## config.mk

```make
export PLATFORM = ihp-sg13g2
export DESIGN_NAME = wb_req_master
export DESIGN_NICKNAME = d
export VERILOG_FILES = /design/src/rtl/wb_req_master.sv
export SDC_FILE = /design/constraint.sdc
export NUM_CORES = 1
export LEC_CHECK = 0
export BUFFER_PORTS_ARGS = -buffer_cell sg13g2_buf_2
export CAP_MARGIN = 20
export CORE_AREA = 30 30 285 288
export CTS_CLUSTER_DIAMETER = 120
export CTS_CLUSTER_SIZE = 8
export DETAILED_ROUTE_END_ITERATION = 7
export DIE_AREA = 0 0 315 318
export PLACE_DENSITY = 0.75
export RECOVER_POWER = 100
export SKIP_CTS_REPAIR_TIMING = 1
export SLEW_MARGIN = 10
export SYNTH_ARGS = -nofsm -noshare
export SYNTH_HDL_FRONTEND = slang
export SYNTH_SLANG_ARGS = --single-unit
```

## constraint.sdc

```tcl
create_clock -name sys_clk -period 1 [get_ports sys_clk]
set_clock_uncertainty 0.05 [all_clocks]
set_input_delay 0.1 -clock sys_clk [delete_from_list [all_inputs] [get_ports sys_clk]]
set_output_delay 0.1 -clock sys_clk [all_outputs]
set_load 0.02 [all_outputs]
```

## src/rtl/wb_req_master.sv

```systemverilog
// Purpose : buffers read/write commands and issues them as single classic Wishbone cycles, one at a time.
// Latency : a command pushed into an empty idle block raises wb_stb_i one cycle after the push edge.
// Backpress: cmd_ready drops when the FIFO is full; the FSM stalls in RESP until rsp_ready, while the FIFO keeps filling.
//
// Ports   : sys_clk/RESET (sync, active-high); sdr_init_done gates new transactions;
//           cmd_* valid/ready command input; rsp_* valid/ready completion output;
//           wb_*_i master outputs and wb_ack_o/wb_dat_o slave inputs toward the SDRAM controller.
// Option  : define WB_TIMEOUT_EN to abort a cycle after TIMEOUT_CYC cycles without ack (rsp_err = 1).
module wb_req_master #(
    parameter int dw          = 32,
    parameter int FIFO_DEPTH  = 4,
    parameter int TIMEOUT_CYC = 1023
) (
    input  logic              sys_clk,
    input  logic              RESET,
    input  logic              sdr_init_done,
    input  logic              cmd_valid,
    output logic              cmd_ready,
    input  logic              cmd_we,
    input  logic [25:0]       cmd_addr,
    input  logic [dw-1:0]     cmd_wdata,
    input  logic [dw/8-1:0]   cmd_sel,
    output logic              rsp_valid,
    input  logic              rsp_ready,
    output logic              rsp_we,
    output logic              rsp_err,
    output logic [dw-1:0]     rsp_rdata,
    output logic              wb_stb_i,
    output logic              wb_cyc_i,
    output logic              wb_we_i,
    output logic [25:0]       wb_addr_i,
    output logic [dw-1:0]     wb_dat_i,
    output logic [dw/8-1:0]   wb_sel_i,
    output logic [2:0]        wb_cti_i,
    input  logic              wb_ack_o,
    input  logic [dw-1:0]     wb_dat_o
);
    localparam int AW = $clog2(FIFO_DEPTH);
    localparam int CW = $clog2(FIFO_DEPTH + 1);

    typedef struct packed {
        logic              we;
        logic [25:0]       addr;
        logic [dw-1:0]     wdata;
        logic [dw/8-1:0]   sel;
    } cmd_t;

    typedef enum logic [1:0] {IDLE, ACTIVE, RESP} state_t;

    cmd_t             fifo_mem [FIFO_DEPTH];
    cmd_t             head;
    logic             push, pop;

    logic [AW-1:0]    wr_ptr_q, wr_ptr_d, rd_ptr_q, rd_ptr_d;
    logic [CW-1:0]    count_q, count_d;
    state_t           state_q, state_d;

    logic             stb_q, stb_d;
    logic             we_q, we_d;
    logic [25:0]      addr_q, addr_d;
    logic [dw-1:0]    dat_q, dat_d;
    logic [dw/8-1:0]  sel_q, sel_d;

    logic             rsp_valid_q, rsp_valid_d;
    logic             rsp_we_q, rsp_we_d;
    logic [dw-1:0]    rsp_rdata_q, rsp_rdata_d;

`ifdef WB_TIMEOUT_EN
    logic             rsp_err_q, rsp_err_d;
    logic [10:0]      timer_q, timer_d;
`else
    logic             unused_timeout_cyc;
    assign unused_timeout_cyc = (TIMEOUT_CYC != 0);
`endif

    assign cmd_ready = (count_q != CW'(FIFO_DEPTH));
    assign push      = cmd_valid && cmd_ready;
    assign head      = fifo_mem[rd_ptr_q];

    always_comb begin
        state_d     = state_q;
        pop         = 1'b0;
        stb_d       = stb_q;
        we_d        = we_q;
        addr_d      = addr_q;
        dat_d       = dat_q;
        sel_d       = sel_q;
        rsp_valid_d = rsp_valid_q;
        rsp_we_d    = rsp_we_q;
        rsp_rdata_d = rsp_rdata_q;
`ifdef WB_TIMEOUT_EN
        rsp_err_d   = rsp_err_q;
        timer_d     = timer_q;
`endif
        unique case (state_q)
            IDLE: begin
                if (sdr_init_done && (count_q != '0)) begin
                    pop     = 1'b1;
                    state_d = ACTIVE;
                    stb_d   = 1'b1;
                    we_d    = head.we;
                    addr_d  = head.addr;
                    dat_d   = head.wdata;
                    sel_d   = head.sel;
`ifdef WB_TIMEOUT_EN
                    timer_d = '0;
`endif
                end
            end
            ACTIVE: begin
                // Ack is checked first so a coincident timeout loses.
                if (wb_ack_o) begin
                    state_d     = RESP;
                    stb_d       = 1'b0;
                    we_d        = 1'b0;
                    addr_d      = '0;
                    dat_d       = '0;
                    sel_d       = '0;
                    rsp_valid_d = 1'b1;
                    rsp_we_d    = we_q;
                    rsp_rdata_d = we_q ? '0 : wb_dat_o;
`ifdef WB_TIMEOUT_EN
                    rsp_err_d   = 1'b0;
                end else if (timer_q == 11'(TIMEOUT_CYC - 1)) begin
                    // This is the TIMEOUT_CYC-th ackless cycle: abort now.
                    state_d     = RESP;
                    stb_d       = 1'b0;
                    we_d        = 1'b0;
                    addr_d      = '0;
                    dat_d       = '0;
                    sel_d       = '0;
                    rsp_valid_d = 1'b1;
                    rsp_we_d    = we_q;
                    rsp_rdata_d = '0;
                    rsp_err_d   = 1'b1;
                end else begin
                    timer_d     = timer_q + 11'd1;
`endif
                end
            end
            RESP: begin
                if (rsp_ready) begin
                    state_d     = IDLE;
                    rsp_valid_d = 1'b0;
                    rsp_we_d    = 1'b0;
                    rsp_rdata_d = '0;
`ifdef WB_TIMEOUT_EN
                    rsp_err_d   = 1'b0;
`endif
                end
            end
            default: state_d = IDLE;
        endcase

        // Depth is a power of two, so pointer wrap is natural overflow.
        wr_ptr_d = push ? wr_ptr_q + AW'(1) : wr_ptr_q;
        rd_ptr_d = pop  ? rd_ptr_q + AW'(1) : rd_ptr_q;
        unique case ({push, pop})
            2'b10:   count_d = count_q + CW'(1);
            2'b01:   count_d = count_q - CW'(1);
            default: count_d = count_q;
        endcase
    end

    always_ff @(posedge sys_clk) begin
        if (RESET) begin
            state_q     <= IDLE;
            wr_ptr_q    <= '0;
            rd_ptr_q    <= '0;
            count_q     <= '0;
            stb_q       <= 1'b0;
            we_q        <= 1'b0;
            addr_q      <= '0;
            dat_q       <= '0;
            sel_q       <= '0;
            rsp_valid_q <= 1'b0;
            rsp_we_q    <= 1'b0;
            rsp_rdata_q <= '0;
`ifdef WB_TIMEOUT_EN
            rsp_err_q   <= 1'b0;
            timer_q     <= '0;
`endif
        end else begin
            state_q     <= state_d;
            wr_ptr_q    <= wr_ptr_d;
            rd_ptr_q    <= rd_ptr_d;
            count_q     <= count_d;
            stb_q       <= stb_d;
            we_q        <= we_d;
            addr_q      <= addr_d;
            dat_q       <= dat_d;
            sel_q       <= sel_d;
            rsp_valid_q <= rsp_valid_d;
            rsp_we_q    <= rsp_we_d;
            rsp_rdata_q <= rsp_rdata_d;
`ifdef WB_TIMEOUT_EN
            rsp_err_q   <= rsp_err_d;
            timer_q     <= timer_d;
`endif
        end
    end

    // Payload storage needs no reset; occupancy is tracked by count_q.
    always_ff @(posedge sys_clk) begin
        if (push && !RESET) begin
            fifo_mem[wr_ptr_q] <= '{we: cmd_we, addr: cmd_addr, wdata: cmd_wdata, sel: cmd_sel};
        end
    end

    assign wb_stb_i  = stb_q;
    assign wb_cyc_i  = stb_q;
    assign wb_we_i   = we_q;
    assign wb_addr_i = addr_q;
    assign wb_dat_i  = dat_q;
    assign wb_sel_i  = sel_q;
    assign wb_cti_i  = 3'b000;
    assign rsp_valid = rsp_valid_q;
    assign rsp_we    = rsp_we_q;
    assign rsp_rdata = rsp_rdata_q;
`ifdef WB_TIMEOUT_EN
    assign rsp_err   = rsp_err_q;
`else
    assign rsp_err   = 1'b0;
`endif

endmodule

```

==> impl_metrics.toml, run 1 <==
[run_status]
status = "finished with violations"
violations = "negative setup slack"

[finish]
layout-drive-gt1-share_pct = 16.6
area_occupied_by_multi_input_gates_mm2 = 0.00978
layout_area_overhead_pct = 40.3
filler_instances = 2993
ff_latch_area_mm2 = 0.0177
finalNetCount = 2025
antenna-diode-count = 0

[drt]
detail_route.iter0.violations = 520
routed_vias = 10700
routedWlPerCell_um = 31.3
detail_route.first_pass.iterations = 5
route.detailed.drc = 0
detail-route-antenna-nets = 0
vias_per_cell = 5.54
detail_route.wirelength_um = 60400

[yosys]
netlist.top_cell.by_area = "dfrbpq_1"
netlist_top_cells_count = "dfrbpq_1 (361), mux2_1 (252), a21oi_1 (72)"
yosys.cell_count.top_type = "dfrbpq_1"
ys_seq_area_share_pct = 61.2
netlist.area_leader.share_pct = 61.2
area_of_the_mapped_netlist_mm2 = 0.0289
netlist_top_cells_area = "dfrbpq_1 (61%), mux2_1 (16%), mux4_1 (8.3%)"
synth_cell_types = 27
postSynthCellCount = 1090
syn_area_per_cell_um2 = 26.5
ys_seq_elements = 361
synth_flop_cell = "dfrbpq_1"
synth.yosys.warnings = 1

[critical_path]
slowest_delay_ns = 0.18
number_of_buffer_and_inverter_instances_along_the_worst_setup_path = 4
crit_path_max_fanout = 5
critical-path-top-delay-family = "buffers and inverters"
setup.worst_path.start_class = "register"
crit_arrival_ns = 1.36
required_ns = 1.14
regToRegSetupSlack_ns = -0.22
critical_path.cell_chain = "buf_1 -> nor3_2 -> nand3b_1 -> buf_8 -> buf_1 -> buf_8 -> nand3_1 -> a21oi_1"
critPathCaptureType = "register"
critical_path_depth = 8
criticalPathCategory = "reg2reg"
r2r.worst_path.cells = 8
worst_setup_path_endpoint = "wb_dat_i[16]"
worst_r2r_endpoint = "wb_dat_i[16]"
slowest_stage = "dfrbpq_2"
timing.rr.start = "count_q[1]"
setup.worst_path.start = "count_q[1]"

[job]
cap_viol_max_count = 0

[global_route]
first_global_vias = 11100
antenna_found_initial = 0
grt_remaining_overflow = 0
grt_start_max_net_pins = 9
grt_pass1_wl_um = 82900
global_router_s_overall_resource_usage_pct = 7.08

[min_path]
holdPathStages = 3
worst_hold_path_type = "in2reg"

[timing]
maxSlewHeadroom_pct = 90.3
grt_setup_unrepaired = "yes"
setup-tns-final_ns = -34.49
holdWs_ns = 0.0360
drv_fanout = 0
finalMaxSlewViolations = 0
final.setup.worst_slack_ns = -0.223
max_clock_freq_mhz = 817
min_period_over_period_pct = 122
worst-slew-pin-transition_ns = 0.242
layout_min_cycle_time_ns = 1.22
setup_violations = 352
hold_viol_final = 0

[clock_tree]
max_root_sink_buffers = 3
clk_root_buffer_cell = "buf_8"
h-tree-depth = 3
clk-insertion-delay-late_ns = 0.33
clock_sink_count = 361
cts_tree = "built"
clk_pin_slew_ns = 0.03
cts-buffers-inserted = 55

[power_and_ir_drop]
power.density_mw_per_mm2 = 1080
power_total_mw = 43.9
vdd_ir_drop_max_mv = 12.3
static_power_due_to_leakage_nw = 1940

[place]
placement.io_buffers = 200
post-dp-hpwl_um = 43700
gp_routability_congestion = 0.577

[floorplanning]
coreArea_mm2 = 0.0654
taps = 0
die-width_um = 315
design.die.area_mm2 = 0.100
die_h_um = 318
initial_utilization_pct = 44.2
fp-row-count = 68
num_io_pins = 205
-- how the worst min path moves through the flow --
stage | start | endpoint | slack (ns)
2_1_floorplan | wb_dat_o[0] | rsp_rdata[0] | 0.18
3_3_place_gp | wb_dat_i[1] | wb_dat_i[1] | 0.24
4_1_cts | wb_dat_o[30] | rsp_rdata[30] | -0.11
3_5_place_dp | rsp_we | rsp_we | 0.24
5_1_grt | RESET | wr_ptr_q[1] | 0.02
6_report | RESET | wr_ptr_q[1] | 0.04
-- state kept, by name, summed over array words and instances (netlist names), named ones only --
| signal | flops |
|---|---|
| rsp_we | 1 |
| wb_cyc_i | 1 |
| count_q | 3 |
| wr_ptr_q | 2 |
| rsp_rdata | 32 |
| fifo_mem | 252 |
| rd_ptr_q | 2 |
| wb_dat_i | 32 |
| state_q | 2 |
| rsp_valid | 1 |
| wb_we_i | 1 |
| wb_addr_i | 26 |
| wb_sel_i | 4 |
-- cell type report --
type / count / share of cell area (%)
clock buffers: 58 / 6.01
clock inverters: 1 / 0.0134
inverters: 5 / 0.0672
multi-input cells: 627 / 24.1
flip-flops and latches: 361 / 43.7
tie cells: 365 / 6.54
repair buffers: 509 / 19.6
-- report_power, final --
part           switching, mW  internal, mW
sequential              1.17          23.9
clock                   4.17          7.74
combinational           2.52          4.34
total                   7.86          36.0
-- layout by cell type (no fill, tap or decap), drive strengths merged, types with 4 or more instances in the layout --
master | synthesis | routed
a21oi | 73 | 73
a22oi | 33 | 33
buf | 95 | 470
dfrbpq | 361 | 361
dlygate4sd3 | 0 | 97
inv | 5 | 6
mux2 | 252 | 252
mux4 | 63 | 63
nand2 | 70 | 70
nand3 | 64 | 64
nand3b | 6 | 6
nor2 | 42 | 42
nor4 | 4 | 4
tiehi | 1 | 361
tielo | 1 | 4
xnor2 | 4 | 4
-- through the flow --
stage          util [%]  cells  setup WS [ns]  area, µm²
2_1_floorplan         -   1453        -0.0537      32000
3_3_place_gp       52.6   1729         -0.163      34400
3_5_place_dp       52.6   1729         -0.179      34400
4_1_cts            56.4   1788         -0.195      36900
5_1_grt            62.0   1926         -0.291      40500
6_report           62.0   1926         -0.223      40500
-- cell families (layout without fill, tap and decap cells) --
| group | count (synthesis) | after routing | synth area share, % |
|---|---|---|---|
| AO/OA/AOI/OAI | 110 | 110 | 3.69 |
| XOR/XNOR | 4 | 4 | 0.201 |
| buffers and inverters | 100 | 573 | 4.99 |
| flip-flops | 361 | 361 | 61.2 |
| multiplexers | 315 | 315 | 24.1 |
| other | 2 | 365 | 0.0502 |
| AND/OR/NAND/NOR | 198 | 198 | 5.73 |
-- routing by layer --
metal | vias to the layer above | wire length, µm | global-route usage (%)
Metal1 | 5629 | - | -
Metal3 | 148 | 26900 | 12.2
Metal2 | 4888 | 32900 | 16.5
Metal4 | 6 | 580 | 0.0336
Metal5 | - | 21 | 0
-- worst min-delay path: cells and delay by family --
family                 cells  cell delay (ns)
buffers and inverters      1             0.08
AND/OR/NAND/NOR            1             0.06
AO/OA/AOI/OAI              1             0.12
Note: power is estimated with default switching activity, not from simulation.
==> inputs of run 2 (changes only) <==
--- a/config.mk
+++ b/config.mk
@@ -5,14 +5,14 @@
 export SDC_FILE = /design/constraint.sdc
 export NUM_CORES = 1
 export LEC_CHECK = 0
-export BUFFER_PORTS_ARGS = -buffer_cell sg13g2_buf_2
 export CAP_MARGIN = 20
 export CORE_AREA = 30 30 285 288
-export CTS_CLUSTER_DIAMETER = 120
+export CTS_CLUSTER_DIAMETER = 30
 export CTS_CLUSTER_SIZE = 8
 export DETAILED_ROUTE_END_ITERATION = 7
 export DIE_AREA = 0 0 315 318
-export PLACE_DENSITY = 0.75
+export DONT_BUFFER_PORTS = 1
+export PLACE_DENSITY = 0.69
 export RECOVER_POWER = 100
 export SKIP_CTS_REPAIR_TIMING = 1
 export SLEW_MARGIN = 10
==> constraint.sdc (replaced) <==
create_clock -name sys_clk -period 1.25 [get_ports sys_clk]
set_clock_uncertainty 0.05 [all_clocks]
set_input_delay 0.125 -clock sys_clk [delete_from_list [all_inputs] [get_ports sys_clk]]
set_output_delay 0.125 -clock sys_clk [all_outputs]
set_load 0.02 [all_outputs]
==> run 2 against run 1 <==
Against the previous run:
- the flow finishes with violations (max-fanout violations, negative setup slack)
- worst hold slack gained 0.014 ns
- clock power grew 78%
- cell count shrank 5.8%
- critical path type unchanged
- largest cell class unchanged
==> impl_metrics.toml, run 2 (same netlist as run 1, synthesis figures left out) <==
[global_route]
grt_remaining_overflow = 0
global_router_s_overall_resource_usage_pct = 7.20
antenna_found_initial = 0
first_global_vias = 10500
grt_start_max_net_pins = 111
grt_pass1_wl_um = 82400

[place]
placement.io_buffers = 0
gp_routability_congestion = 0.562
post-dp-hpwl_um = 40700
setup_ws_pre_cts_ns = -0.318

[finish]
ff_latch_area_mm2 = 0.0177
layout_area_overhead_pct = 39.9
finalNetCount = 1833
layout-drive-gt1-share_pct = 15.7
register_ranked_first_by_flip_flop_count = "fifo_mem"
most_common_library_cell_in_the_layout_ignoring_fill_and_taps = "tiehi"
largest_reg_flops = 252
area_occupied_by_multi_input_gates_mm2 = 0.00976
filler_instances = 2907
antenna-diode-count = 0
layout.cells.most_common_list = "tiehi (361), dfrbpq_1 (357), mux2_1 (252)"

[power_and_ir_drop]
power_total_mw = 45.9
static_power_due_to_leakage_nw = 1970
vdd_ir_drop_max_mv = 21.0
power.density_mw_per_mm2 = 1130

[min_path]
holdPathStages = 5
hold_path_startpoint = "sdr_init_done"
worst_hold_path.endpoint = "wb_sel_i[1]"
worst_hold_path_type = "in2reg"

[timing]
layout_min_cycle_time_ns = 1.28
maxSlewHeadroom_pct = 90.6
finalMaxSlewViolations = 0
final.setup.worst_slack_ns = -0.0340
drv_fanout = 2
min_period_over_period_pct = 103
max_clock_freq_mhz = 779
hold_viol_final = 0
setup_violations = 1
holdWs_ns = 0.0503
worst-slew-pin-transition_ns = 0.236

[drt]
metal4_length_um = 468
routedWlPerCell_um = 32.5
detail_route.wirelength.metal2_um = 32200
routed_vias = 10100
detail_route.iter0.violations = 379
detail_route.first_pass.iterations = 4
detailroute.wirelength.metal3_um = 26400
route.detailed.drc = 0
vias_per_cell = 5.56
detail_route.wirelength_um = 59000
detail-route-antenna-nets = 0

[floorplanning]
initial_utilization_pct = 44.2
taps = 0
design.die.area_mm2 = 0.100
die-width_um = 315
coreArea_mm2 = 0.0654
num_io_pins = 205
die_h_um = 318
fp-row-count = 68

[critical_path]
regToRegSetupSlack_ns = -0.03
criticalPathCategory = "reg2reg"
timing.rr.start = "state_q[0]"
critPathCaptureType = "register"
required_ns = 1.46
crit_path_max_fanout = 5
crit_arrival_ns = 1.50
slowest_delay_ns = 0.23
slowest_stage = "dfrbpq_1"
worst_r2r_endpoint = "rsp_rdata[14]"
r2r.worst_path.cells = 7
critical-path-top-delay-family = "buffers and inverters"
setup.worst_path.start_class = "register"
number_of_buffer_and_inverter_instances_along_the_worst_setup_path = 3
critical_path.cell_chain = "buf_1 -> nor2b_1 -> a22oi_1 -> buf_2 -> buf_1 -> a22oi_1 -> nor2_1"

[clock_tree]
clock_sink_count = 361
cts_tree = "built"
max_root_sink_buffers = 3
cts-buffers-inserted = 118
clk_pin_slew_ns = 0.02
h-tree-depth = 4
clk-insertion-delay-late_ns = 0.42
clk_root_buffer_cell = "buf_8"

[run_status]
violations = "max-fanout violations, negative setup slack"
status = "finished with violations"

[job]
cap_viol_max_count = 0
[run 2: cell types whose count changed in the layout (fill, tap and decap cells not counted), moves of 3 or more]
cell / delta
dlygate4sd3_1: +3
buf_1: -113
inv_4: +5
buf_16: +35
inv_2: +27
buf_2: -86
buf_4: +27
inv_1: +29
buf_8: -39
[run 2: per-layer routing]
metal   GRT usage (%)  share of wire [%]  up-vias
Metal2           17.1                 55     4643
Metal3           12.1                 45       95
Metal1              -                  -     5344
Metal5              0              0.025        -
Metal4              0               0.79        2
[run 2: per-stage QoR]
step	area (µm²)	TNS, ns	instances	util (%)
2_1_floorplan	31500	0	1453	-
3_3_place_gp	31800	-0.277	1487	48.6
3_5_place_dp	31800	-7.36	1489	48.6
4_1_cts	38300	-9.46	1691	58.5
5_1_grt	40400	-0.405	1814	61.8
6_report	40400	-0.0340	1814	61.8
[run 2: worst max path at each step]
stage          startpoint         endpoint  slack [ns]  cells past startpoint
2_1_floorplan  count_q[1]  fifo_mem[1][10]        0.18                      7
3_3_place_gp        RESET   fifo_mem[3][3]       -0.02                      5
3_5_place_dp        RESET  fifo_mem[3][60]       -0.32                      6
4_1_cts        count_q[0]  fifo_mem[3][60]       -0.34                      7
5_1_grt        state_q[0]    rsp_rdata[14]       -0.11                      7
6_report       state_q[0]    rsp_rdata[14]       -0.03                      7
[run 2: worst min-delay path, stage by stage]
cell and delay [ns]:
nand3b_1 0.07, buf_4 0.10, buf_8 0.09, nand3_1 0.05
a21oi_1 0.06
[run 2: power by group]
part           total (mW)  internal (mW)  switching, mW
clock network        21.2           15.7           5.46
logic                4.34           2.75           1.60
registers            20.4           19.2           1.18
total                45.9           37.6           8.23
[run 2: layout make-up]
| cell class | count | area share, % |
|---|---|---|
| Clock buffer | 140 | 15.1 |
| Clock inverter | 62 | 1.02 |
| Inverter | 5 | 0.0673 |
| Multi-Input combinational cell | 627 | 24.1 |
| Sequential cell | 361 | 43.8 |
| Tie cell | 365 | 6.55 |
| Timing Repair Buffer | 254 | 9.39 |
